File: src/rtl/instr_align.sv
// Instruction-align stage: buffers fetched halfwords and reassembles RVC and
// 32-bit instructions (including ones straddling a fetch word) for decode.
// Optional feature macro: INSTR_ALIGN_RVC_EN (compressed support). When it is
// undefined every instruction is 32-bit and a pc[1]=1 fetch becomes a
// misalignment exception entry.
module instr_align #(
  parameter int unsigned PC_W         = 32,
  parameter int unsigned EXC_W        = 4,
  parameter int unsigned Q_DEPTH      = 4,
  parameter int unsigned EXC_MISALIGN = 0
) (
  input  logic             i_clk,
  input  logic             i_rst_n,
  input  logic             i_flush,
  input  logic             i_stall,
  input  logic             i_valid,
  input  logic [PC_W-1:0]  i_pc,
  input  logic [15:0]      i_data0,
  input  logic [15:0]      i_data1,
  input  logic             i_except_valid,
  input  logic [EXC_W-1:0] i_except_code,
  output logic             o_stall,
  output logic             o_valid,
  output logic [PC_W-1:0]  o_pc,
  output logic [31:0]      o_instr,
  output logic             o_compressed,
  output logic             o_except_valid,
  output logic [EXC_W-1:0] o_except_code
);

  localparam int unsigned PTR_W = $clog2(Q_DEPTH);
  localparam int unsigned CNT_W = PTR_W + 1;

`ifdef INSTR_ALIGN_RVC_EN
  localparam bit RVC_EN = 1'b1;
`else
  localparam bit RVC_EN = 1'b0;
`endif

  // halfword queue storage
  logic [15:0]      half_q [Q_DEPTH];
  logic [PC_W-1:0]  epc_q  [Q_DEPTH];
  logic             exv_q  [Q_DEPTH];
  logic [EXC_W-1:0] ecode_q[Q_DEPTH];

  logic [PTR_W-1:0] head_q, head_d, tail_q, tail_d, nxt;
  logic [CNT_W-1:0] count_q, count_d;

  // push side
  logic             push_en;
  logic [1:0]       push_n;
  logic [15:0]      w0_half;
  logic             w0_exv;
  logic [EXC_W-1:0] w0_code;
  logic [PC_W-1:0]  w1_pc;

  // issue side
  logic [1:0]       pop_n;
  logic             valid_q, valid_d;
  logic [PC_W-1:0]  pc_q, pc_d;
  logic [31:0]      instr_q, instr_d;
  logic             comp_q, comp_d;
  logic             oexv_q, oexv_d;
  logic [EXC_W-1:0] ocode_q, ocode_d;

  // backpressure from the registered occupancy only
  assign o_stall = (CNT_W'(Q_DEPTH) - count_q) < CNT_W'(2);
  assign push_en = i_valid & ~o_stall & ~i_flush;
  assign nxt     = head_q + PTR_W'(1);
  assign w1_pc   = i_pc + PC_W'(2);

  // decode how many entries the incoming fetch word contributes
  always_comb begin
    push_n  = 2'd0;
    w0_half = i_data0;
    w0_exv  = 1'b0;
    w0_code = '0;
    if (push_en) begin
      if (i_except_valid) begin
        push_n  = 2'd1;
        w0_half = '0;
        w0_exv  = 1'b1;
        w0_code = i_except_code;
      end else if (i_pc[1]) begin
        push_n = 2'd1;
        if (RVC_EN) begin
          w0_half = i_data1;
        end else begin
          w0_half = '0;
          w0_exv  = 1'b1;
          w0_code = EXC_W'(EXC_MISALIGN);
        end
      end else begin
        push_n = 2'd2;
      end
    end
  end

  // select the next aligned instruction from entries present this cycle
  always_comb begin
    pop_n   = 2'd0;
    valid_d = valid_q;
    pc_d    = pc_q;
    instr_d = instr_q;
    comp_d  = comp_q;
    oexv_d  = oexv_q;
    ocode_d = ocode_q;
    if (i_flush) begin
      valid_d = 1'b0;
    end else if (!i_stall) begin
      valid_d = 1'b0;
      if (count_q != '0) begin
        if (exv_q[head_q]) begin
          valid_d = 1'b1;
          pc_d    = epc_q[head_q];
          instr_d = '0;
          comp_d  = 1'b0;
          oexv_d  = 1'b1;
          ocode_d = ecode_q[head_q];
          pop_n   = 2'd1;
        end else if (RVC_EN && (half_q[head_q][1:0] != 2'b11)) begin
          valid_d = 1'b1;
          pc_d    = epc_q[head_q];
          instr_d = {16'h0000, half_q[head_q]};
          comp_d  = 1'b1;
          oexv_d  = 1'b0;
          ocode_d = '0;
          pop_n   = 2'd1;
        end else if (count_q >= CNT_W'(2)) begin
          // a lone low half waits here until its upper half arrives
          valid_d = 1'b1;
          pc_d    = epc_q[head_q];
          comp_d  = 1'b0;
          pop_n   = 2'd2;
          if (exv_q[nxt]) begin
            instr_d = '0;
            oexv_d  = 1'b1;
            ocode_d = ecode_q[nxt];
          end else begin
            instr_d = {half_q[nxt], half_q[head_q]};
            oexv_d  = 1'b0;
            ocode_d = '0;
          end
        end
      end
    end
  end

  // queue pointer and occupancy update; flush empties the queue
  always_comb begin
    head_d  = head_q + PTR_W'(pop_n);
    tail_d  = tail_q + PTR_W'(push_n);
    count_d = count_q + CNT_W'(push_n) - CNT_W'(pop_n);
    if (i_flush) begin
      head_d  = '0;
      tail_d  = '0;
      count_d = '0;
    end
  end

  // queue state and entry storage
  always_ff @(posedge i_clk or negedge i_rst_n) begin
    if (!i_rst_n) begin
      head_q  <= '0;
      tail_q  <= '0;
      count_q <= '0;
      for (int unsigned i = 0; i < Q_DEPTH; i++) begin
        half_q[i]  <= '0;
        epc_q[i]   <= '0;
        exv_q[i]   <= 1'b0;
        ecode_q[i] <= '0;
      end
    end else begin
      head_q  <= head_d;
      tail_q  <= tail_d;
      count_q <= count_d;
      if (push_n != 2'd0) begin
        half_q[tail_q]  <= w0_half;
        epc_q[tail_q]   <= i_pc;
        exv_q[tail_q]   <= w0_exv;
        ecode_q[tail_q] <= w0_code;
      end
      if (push_n == 2'd2) begin
        half_q[tail_q + PTR_W'(1)]  <= i_data1;
        epc_q[tail_q + PTR_W'(1)]   <= w1_pc;
        exv_q[tail_q + PTR_W'(1)]   <= 1'b0;
        ecode_q[tail_q + PTR_W'(1)] <= '0;
      end
    end
  end

  // registered instruction outputs
  always_ff @(posedge i_clk or negedge i_rst_n) begin
    if (!i_rst_n) begin
      valid_q <= 1'b0;
      pc_q    <= '0;
      instr_q <= '0;
      comp_q  <= 1'b0;
      oexv_q  <= 1'b0;
      ocode_q <= '0;
    end else begin
      valid_q <= valid_d;
      pc_q    <= pc_d;
      instr_q <= instr_d;
      comp_q  <= comp_d;
      oexv_q  <= oexv_d;
      ocode_q <= ocode_d;
    end
  end

  assign o_valid        = valid_q;
  assign o_pc           = pc_q;
  assign o_instr        = instr_q;
  assign o_compressed   = comp_q;
  assign o_except_valid = oexv_q;
  assign o_except_code  = ocode_q;

endmodule

File: config.mk
export PLATFORM = ihp-sg13g2
export DESIGN_NAME = instr_align
export DESIGN_NICKNAME = d
export VERILOG_FILES = /design/src/rtl/instr_align.sv
export SDC_FILE = /design/constraint.sdc
export NUM_CORES = 1
export LEC_CHECK = 0
export BUFFER_PORTS_ARGS = -buffer_cell sg13g2_buf_2
export CAP_MARGIN = 40
export CORE_UTILIZATION = 35
export DETAILED_ROUTE_END_ITERATION = 12
export PLACE_DENSITY = 0.6
export SYNTH_ARGS = -nofsm -noshare
export SYNTH_HDL_FRONTEND = slang
export SYNTH_SLANG_ARGS = --single-unit
File: constraint.sdc
create_clock -name i_clk -period 4.05 [get_ports i_clk]
set_clock_uncertainty 0.05 [all_clocks]
set_input_delay 0.2025 -clock i_clk [delete_from_list [all_inputs] [get_ports i_clk]]
set_output_delay 0.2025 -clock i_clk [all_outputs]
set_load 0.1 [all_outputs]
==> qor.yml, run 1 <==
outcome: "finished, final reports clean"
grt_max_degree: 9
post_drt_via_cell_ratio: 6.92
placed_cells: 1318
synth.distinct_cells: 30
clk_pin_slew_ns: 0.03
cp.required_ns: 4.19
die_x_um: 305
cts_setup_buffers: 0
cpPeakStageDelay_ns: 0.47
worst-path-max-fanout: 8
vias: 9477
fmax_mhz: 392
yosys_warnings: 1
core-area_um2: 72300
num_rows: 71
startpoint_type: "flip-flop"
num_tap_cells: 0
tns_ns: 0
syn_nets: 1200
clk_latency_ns: 0.31
clockBufferDepth: 3
rsz0062_at_grt: "false"
dieArea_um2: 92900
ir_drop_mv: 10.4
grt.total_usage_pct: 6.98
postCtsHoldBufs: 0
worstPathCellList: "nor2b_1 > a221oi_1 > nand2_1 > buf_1 > o21ai_1 > buf_1 > buf_1 > mux2_1"
grt_pass1_wl_um: 76200
antenna_found_initial: 0
port_buffers: 144
cts_buffers: 46
syn_area_per_cell_um2: 22.6
num_io_pins: 146
slew_violations: 0
start_util_pct: 35.3
arrival_ns: 2.68
crit_top_cell: "buf_1"
gp_congestion: 0.466
root_buffer: "buf_8"
drtIter0Drc: 487
cp-end-kind: "flip-flop"
worstMarginPinSlew_ns: 0.552
setup_viol: 0
whs_ns: 0.0305
detail-route-antenna-nets: 0
power.density_nw_per_um2: 390
cts_tree: "done"
crit_type: "flip-flop to flip-flop"
fin_util_pct: 39.7
synth_seq_cells: 289
timing.slew.headroom_pct: 78.0
postCtsResizedCells: 0
finalHoldViolations: 0
cts_sinks: 289
n_antenna_cell: 0
syn_area_um2: 25500
fanout_violations: 0
slowest_stage: "o21ai_1"
dp_hpwl_um: 38800
leakage_nw: 2910
cts_max_level: 3
hold_path_class: "primary input to flip-flop"
wire_per_inst_um: 37.1
fin_crit_sh_pct: 62.9
synthToLayoutAreaGrowth_pct: 12.5
drt-total-wl_um: 50700
fin_crit_ns: 2.55
maxCapViolations: 0
synthCells: 1126
drive_gt1_share_pct: 14.5
nets: 1440
grt_overflow: 0
first_global_vias: 10300
drc: 0
ys_seq_area_share_pct: 55.5
first_pass_iters: 4
fp.dieH_um: 305
final_common_cell: "dfrbpq_1"
final_cell_mix: "289 x dfrbpq_1, 165 x mux2_1, 146 x buf_1"
instances_no_fill: 1369
[cell usage after synthesis (all sizes together)]
cell type  instances  area (um2)
dfrbpq           289       14200
mux2             165        2990
nand2            135         980
o21ai            111        1010
buf               99        1270
a22oi             72         781
mux4              72        2740
inv               56         305
nor2              27         207
a21oi             23         209
or2               12         109
and2              11        99.8
nand3              8        72.6
a221oi             7         102
nand2b             7        63.5
xnor2              7         102
nand4              6        65.3
a21o               4        50.8
nor2b              4        36.3
xor2               3        43.5
nand3b             2        25.4
nor4               2        21.8
and4               1        14.5
nor3               1        9.07
or4                1        14.5
tielo              1        7.26
[layer usage]
metal / vias up / GRT usage (%) / wire length, um
Metal4: 0 / 0.0687 / 841
Metal2: 4532 / 16.8 / 26600
Metal1: 4835 / - / -
Metal3: 110 / 11.5 / 23300
Metal5: - / 0 / 0
[report_power, final]
part           switching [mW]  total [mW]  internal (mW)
logic                    1.67        2.85           1.18
clock network           0.841        2.47           1.63
registers               0.449        5.86           5.41
total                    2.96        11.2           8.22
[registers in the layout, summed over array words and instances, names as in the netlist, 2 cells and up]
name           count
o_except_code      4
tail_q             2
head_q             2
o_pc              32
ecode_q           16
half_q            64
o_instr           32
count_q            3
exv_q              4
epc_q            128
[path summary, 6_finish.rpt]
kind	from	to	slack (ns)	cells after the start
max in group asynchronous	i_rst_n	epc_q[114]	2.64	6
min in group asynchronous	i_rst_n	half_q[49]	0.11	1
max reg2reg	count_q[0]	epc_q[109]	1.50	8
min reg2reg	o_except_code[1]	o_except_code[1]	0.23	2
max	count_q[0]	epc_q[109]	1.50	8
min	i_flush	o_valid	0.03	2
[cells by family after synthesis]
group           count (synthesis)  share of synthesized area, %
simple gates                  217                          6.74
xor+xnor                       10                         0.569
mux                           237                          22.5
buf+inv                       155                          6.17
other cells                     1                        0.0285
flops                         289                          55.5
compound gates                217                          8.43
[metrics by stage]
step	power [mW]	area [um2]	setup slack (ns)
finish	11.2	28700	1.50
floorplan	8.10	25500	2.24
detailed placement	8.77	26600	1.51
global route	11.6	28700	1.34
CTS	11.2	28700	1.50
global placement	8.73	26600	1.59
[area by class of cell]
class | count | area, um2
fill | 4316 | 43600
sequential | 289 | 14200
multi-input combinational | 681 | 9750
timing repair buffer | 291 | 2380
clock buffer | 50 | 2070
inverter | 56 | 305
tie | 1 | 7.26
clock inverter | 1 | 5.44
[critical path, delay by kind of cell, from the launching register on]
family	cells	cell delay [ns]
buf+inv	3	0.81
compound gates	2	0.84
mux	1	0.21
simple gates	2	0.30
flops	1	0.22
No activity file was read; power rests on OpenSTA's default activity.
==> run 2: changes to the inputs <==
ABC_AREA = 1   (was unset)
PLACE_DENSITY = 0.62   (was 0.6)
clock period = 2.1 ns   (was 4.05 ns; I/O delays follow)
==> run 2 against run 1 <==
Combinational power increased by 100%. First-iteration DRC count increased by 59%. Worst setup slack got worse by 1.4 ns. Synthesized cell count increased by 53%. Register-to-register slack got worse by 1.3 ns. Count of clock-buffer cells in the layout unchanged. Clock power increased by 110%. Non-clock buffer count increased by 151. Wire length increased by 31%. Critical endpoint is now epc_q[94].
==> qor.yml, run 2 <==
outcome: "finished, final reports clean"
rsz0062_at_grt: "true"
syn_area_um2: 27200
ys_top_cells_by_count: "289 x dfrbpq_1, 254 x o21ai_1, 247 x nand2_1, 225 x inv_1, 186 x a22oi_1"
synth-compound-area-share_pct: 21.7
synth.area.mux_share_pct: 2.70
grt_pass1_wl_um: 100000
arrival_ns: 2.11
num_io_pins: 146
synth_xor_xnor_area_share_pct: 1.12
gp_congestion: 0.504
reg_top3: "epc_q x128, half_q x64"
routed-wl-metal3_um: 31700
nets: 2142
min_from: "i_except_code[0]"
pwr-share-clk_pct: 23.2
synthSimpleGateAreaFrac_pct: 11.7
leakage_nw: 3000
r2r.worst_path.cells: 9
switching_share_pct: 29.0
fin_util_pct: 41.6
largest_register_ff_count: 128
metal2Wirelength_um: 32100
stdcell_area_um2: 31900
hold_path_class: "primary input to flip-flop"
regMostFlops: "epc_q"
synth.distinct_cells: 31
worst-path-max-fanout: 4
drc: 0
tns_ns: 0
fp.dieH_um: 314
drt-total-wl_um: 66500
synthToLayoutAreaGrowth_pct: 17.4
cts_buffers: 46
drtIter0Drc: 774
syn_nets: 1800
seq_power_share_pct: 50.8
whs_ns: 0.0355
crit_type: "primary input to flip-flop"
port_buffers: 144
yosys_warnings: 1
slew_violations: 0
cts_sinks: 289
die_x_um: 314
synthCells: 1726
p_int_mw: 15.9
n_antenna_cell: 0
vias: 13600
fmax_mhz: 494
pwr-share-comb_pct: 26.0
clk_pin_slew_ns: 0.03
power.switching_mw: 6.50
fanout_violations: 0
hold_depth: 3
finalHoldViolations: 0
cts_max_level: 3
grt.total_usage_pct: 8.67
synth_area_leaders: "dfrbpq_1 52%, o21ai_1 8.5%, a22oi_1 7.4%, nand2_1 6.6%, inv_1 4.5%"
maxCapViolations: 0
first_global_vias: 13900
root_buffer: "buf_16"
antenna_found_initial: 0
rr_endpoint: "o_pc[15]"
synth_ff_type: "dfrbpq_1"
post_drt_via_cell_ratio: 6.58
ff2ff_setup_slack_ns: 0.24
final_cell_mix: "289 x dfrbpq_1, 254 x o21ai_1, 247 x nand2_1"
power.density_nw_per_um2: 702
synth_comb_area_leader: "compound AO/OA/AOI/OAI gates"
synth_most_common_cell: "dfrbpq_1"
drive_gt1_share_pct: 12.7
dp_hpwl_um: 50900
ys_seq_area_share_pct: 52.1
ir_drop_mv: 21.3
wire_per_inst_um: 32.1
pre_cts_ws_ns: -0.242
start_util_pct: 35.4
synth_top_area_cell: "dfrbpq_1"
grt_max_degree: 9
first_pass_iters: 5
synth_seq_cells: 289
instances_no_fill: 2071
fin_crit_sh_pct: 96.4
syn_area_per_cell_um2: 15.7
p_total_mw: 22.4
dieArea_um2: 98300
setup_ws_ns: 0.0766
fin_crit_ns: 2.02
placed_cells: 1986
yosysTopAreaCellShare_pct: 52.1
worstReg2RegStart: "head_q[0]"
clockBufferDepth: 3
cp.required_ns: 2.19
setup_viol: 0
cp-end-kind: "flip-flop"
wl_metal4_um: 2610
startpoint_type: "primary input"
placed_area_um2: 29100
worstMarginPinSlew_ns: 0.471
grt_overflow: 0
cts_tree: "done"
detail-route-antenna-nets: 0
timing.slew.headroom_pct: 81.2
final_common_cell: "dfrbpq_1"
clk_latency_ns: 0.27
hold_path_end: "ecode_q[8]"
core-area_um2: 76700
num_tap_cells: 0
num_rows: 73
run 2: worst max path at each step:
stage | depth (start not counted) | to | start | slack, ns
final | 17 | epc_q[94] | i_pc[1] | 0.08
after global routing | 18 | epc_q[63] | i_pc[2] | -0.10
after CTS | 11 | epc_q[8] | i_flush | 0.007
after detailed placement | 17 | epc_q[94] | i_pc[2] | -0.24
after global placement | 19 | epc_q[124] | i_pc[2] | -0.17
after floorplan | 17 | epc_q[63] | i_pc[2] | -0.08
run 2: worst max-delay path, stage by stage:
cell	delay [ns]
buf_2	0.06
nand2_2	0.05
nor3_2	0.08
nand4_1	0.12
buf_4	0.12
nor3_2	0.10
nand4_1	0.18
nor3_2	0.11
nand4_1	0.17
nor3_2	0.12
nand3_1	0.15
nor3_2	0.11
nand3_1	0.11
buf_4	0.11
nor3_2	0.10
xnor2_1	0.20
a21oi_1	0.11
run 2: power by group through the flow:
stage               logic, mW  registers (mW)  clock network, mW
floorplan                2.56            13.0                  0
detailed placement       5.76            11.4                  0
global route             6.31            11.6               5.42
global placement         5.71            11.4                  0
finish                   5.82            11.4               5.20
CTS                      5.83            11.4               5.22
run 2: final cells by class:
cell class / instances / area, um2
Clock buffer: 50 / 2270
Clock inverter: 1 / 5.44
Fill cell: 4677 / 44800
Inverter: 229 / 1260
Multi-Input combinational cell: 1059 / 10100
Sequential cell: 289 / 14200
Tie cell: 1 / 7.26
Timing Repair Buffer: 442 / 4060
run 2: metal layers:
layer	part of all wire, %	track usage (%)
Metal2	48	20.0
Metal3	48	15.0
Metal4	3.9	0.134
Metal5	0.087	0
run 2: timing repair:
item | 4_1_cts | 5_1_grt
resized for setup | 0 | 3
endpoints found under the setup margin | 0 | 152
setup buffers | 0 | 4
endpoints found under the hold margin | 42 | 0
hold buffers | 30 | 0
run 2: kinds of logic (layout without fill, tap and decap cells):
kind of cell           Yosys count  after routing
AO/OA/AOI/OAI                  591            591
XOR/XNOR                        21             21
buffers and inverters          377            722
flip-flops                     289            289
multiplexers                    40             40
other                            1              1
AND/OR/NAND/NOR                407            407
==> run 3: changes to the inputs <==
CELL_PAD_IN_SITES_DETAIL_PLACEMENT = 0   (was unset)
CELL_PAD_IN_SITES_GLOBAL_PLACEMENT = 2   (was unset)
CORE_UTILIZATION = 36   (was 35)
PLACE_DENSITY = 0.86   (was 0.62)
==> run 3 against run 2 <==
Critical path depth is 1 lower. Sequential share of layout area decreased by 0.59 points. Largest cell class unchanged. Worst hold slack got worse by 0.016 ns. Largest power group unchanged.
==> qor.yml, run 3 (synthesis results as in run 2) <==
outcome: "finished, final reports clean"
grt_pass1_wl_um: 102000
num_tap_cells: 0
final_common_cell: "dfrbpq_1"
tns_ns: 0
drtIter0Drc: 770
cp-end-kind: "flip-flop"
root_buffer: "buf_8"
ir_drop_mv: 22.8
setup_viol: 0
cts_max_level: 3
core-area_um2: 74600
grt_overflow: 0
first_global_vias: 14200
cpPeakStageDelay_ns: 0.37
slew_violations: 0
cts_tree: "done"
reg_top3: "epc_q x128, half_q x64"
placed_area_um2: 29000
rsz0062_at_grt: "true"
crit_type: "primary input to flip-flop"
fin_crit_ns: 2.02
die_x_um: 310
clockBufferDepth: 3
num_io_pins: 146
dp_hpwl_um: 50800
stdcell_area_um2: 32300
gp_congestion: 0.499
start_util_pct: 36.4
fin_util_pct: 43.3
dieArea_um2: 95900
worst-path-max-fanout: 4
wire_per_inst_um: 31.7
pre_cts_ws_ns: -0.252
hold_path_class: "primary input to flip-flop"
cts_buffers: 46
nets: 2189
fp.dieH_um: 310
drt-total-wl_um: 67100
p_total_mw: 22.1
worstMarginPinSlew_ns: 0.430
startpoint_type: "primary input"
final_cell_mix: "289 x dfrbpq_1, 254 x o21ai_1, 247 x nand2_1"
arrival_ns: 2.16
maxCapViolations: 0
power.density_nw_per_um2: 683
detail-route-antenna-nets: 0
synthToLayoutAreaGrowth_pct: 19.0
fin_crit_sh_pct: 96.3
crit_top_cell: "nor3_2"
drive_gt1_share_pct: 12.9
n_antenna_cell: 0
num_rows: 72
vias: 13700
setup_ws_ns: 0.0769
slowest_stage: "dlygate4sd3_1"
cts_sinks: 289
regMostFlops: "epc_q"
leakage_nw: 2830
fanout_violations: 0
first_pass_iters: 5
worstPathCellList: "dlygate4sd3_1 > inv_2 > nor3_2 > nand4_1 > buf_2 > nor3_2 > nand4_1 > nor3_2 > nand3_1 > nor3_2 > nand3_1 > buf_4 > nor3_2 > nand3_1 > nand2_2 > a21oi_2"
grt.total_usage_pct: 8.96
antenna_found_initial: 0
cp.required_ns: 2.24
fmax_mhz: 494
finalHoldViolations: 0
grt_max_degree: 9
timing.slew.headroom_pct: 82.8
drc: 0
clk_pin_slew_ns: 0.03
port_buffers: 144
largest_register_ff_count: 128
clk_latency_ns: 0.32
post_drt_via_cell_ratio: 6.48
## run 3: changes by cell type in the layout (fill, tap and decap cells not counted)
cell           delta
buf_2             +9
buf_8             +4
nor2b_2           -1
nor2_2            +3
inv_1             -3
nor2b_1           +1
inv_2             +3
buf_1             +6
nor2_1            -3
dlygate4sd3_1    +37
buf_16            -9
## run 3: critical path, delay by kind of cell
kind                   cells  cell delay (ns)
buffers and inverters      4             0.64
AO/OA/AOI/OAI              1             0.05
AND/OR/NAND/NOR           11             1.37
## run 3: per-stage QoR
| step | hold slack, ns | instances |
|---|---|---|
| global route | 0.0186 | 2118 |
| CTS | 0.00207 | 2112 |
| floorplan | 0.152 | 1726 |
| finish | 0.0192 | 2118 |
| detailed placement | 0.232 | 1994 |
| global placement | 0.229 | 1994 |
## run 3: where the power goes
group,switching [mW],internal (mW)
Clock,1.69,3.14
Combinational,4.01,1.86
Sequential,0.769,10.6
Total,6.47,15.6
## run 3: final cells by class
| cell class | count | area [um2] |
|---|---|---|
| inverters | 229 | 1270 |
| flip-flops and latches | 289 | 14200 |
| clock inverters | 1 | 5.44 |
| clock buffers | 50 | 2070 |
| multi-input cells | 1059 | 10100 |
| fillers | 4568 | 42300 |
| repair buffers | 489 | 4680 |
| tie cells | 1 | 7.26 |
## run 3: timing repair
| action | 4_1_cts | 5_1_grt |
|---|---|---|
| setup buffers | 0 | 7 |
| endpoints found under the hold margin | 135 | 0 |
| resized for setup | 0 | 19 |
| setup endpoints to repair | 0 | 34 |
| hold buffers | 67 | 0 |
## run 3: routing by layer
layer | wire length, um | track usage, % | up-vias
Metal2 | 33800 | 21.4 | 6526
Metal4 | 1920 | 0.0792 | 0
Metal1 | - | - | 6895
Metal3 | 31400 | 15.0 | 309
Metal5 | 0 | 0 | -
## run 3: worst paths after layout
check                          startpoint          end  slack, ns  cells after the start
max reg2reg                    count_q[2]   half_q[52]       0.17                     12
min reg2reg                    ecode_q[8]   ecode_q[8]       0.24                      2
min in group asynchronous         i_rst_n     o_pc[14]       0.35                      2
min                        i_except_valid   ecode_q[2]       0.02                      3
max                               i_pc[8]    epc_q[63]       0.08                     16
max in group asynchronous         i_rst_n  o_instr[17]       0.87                      5
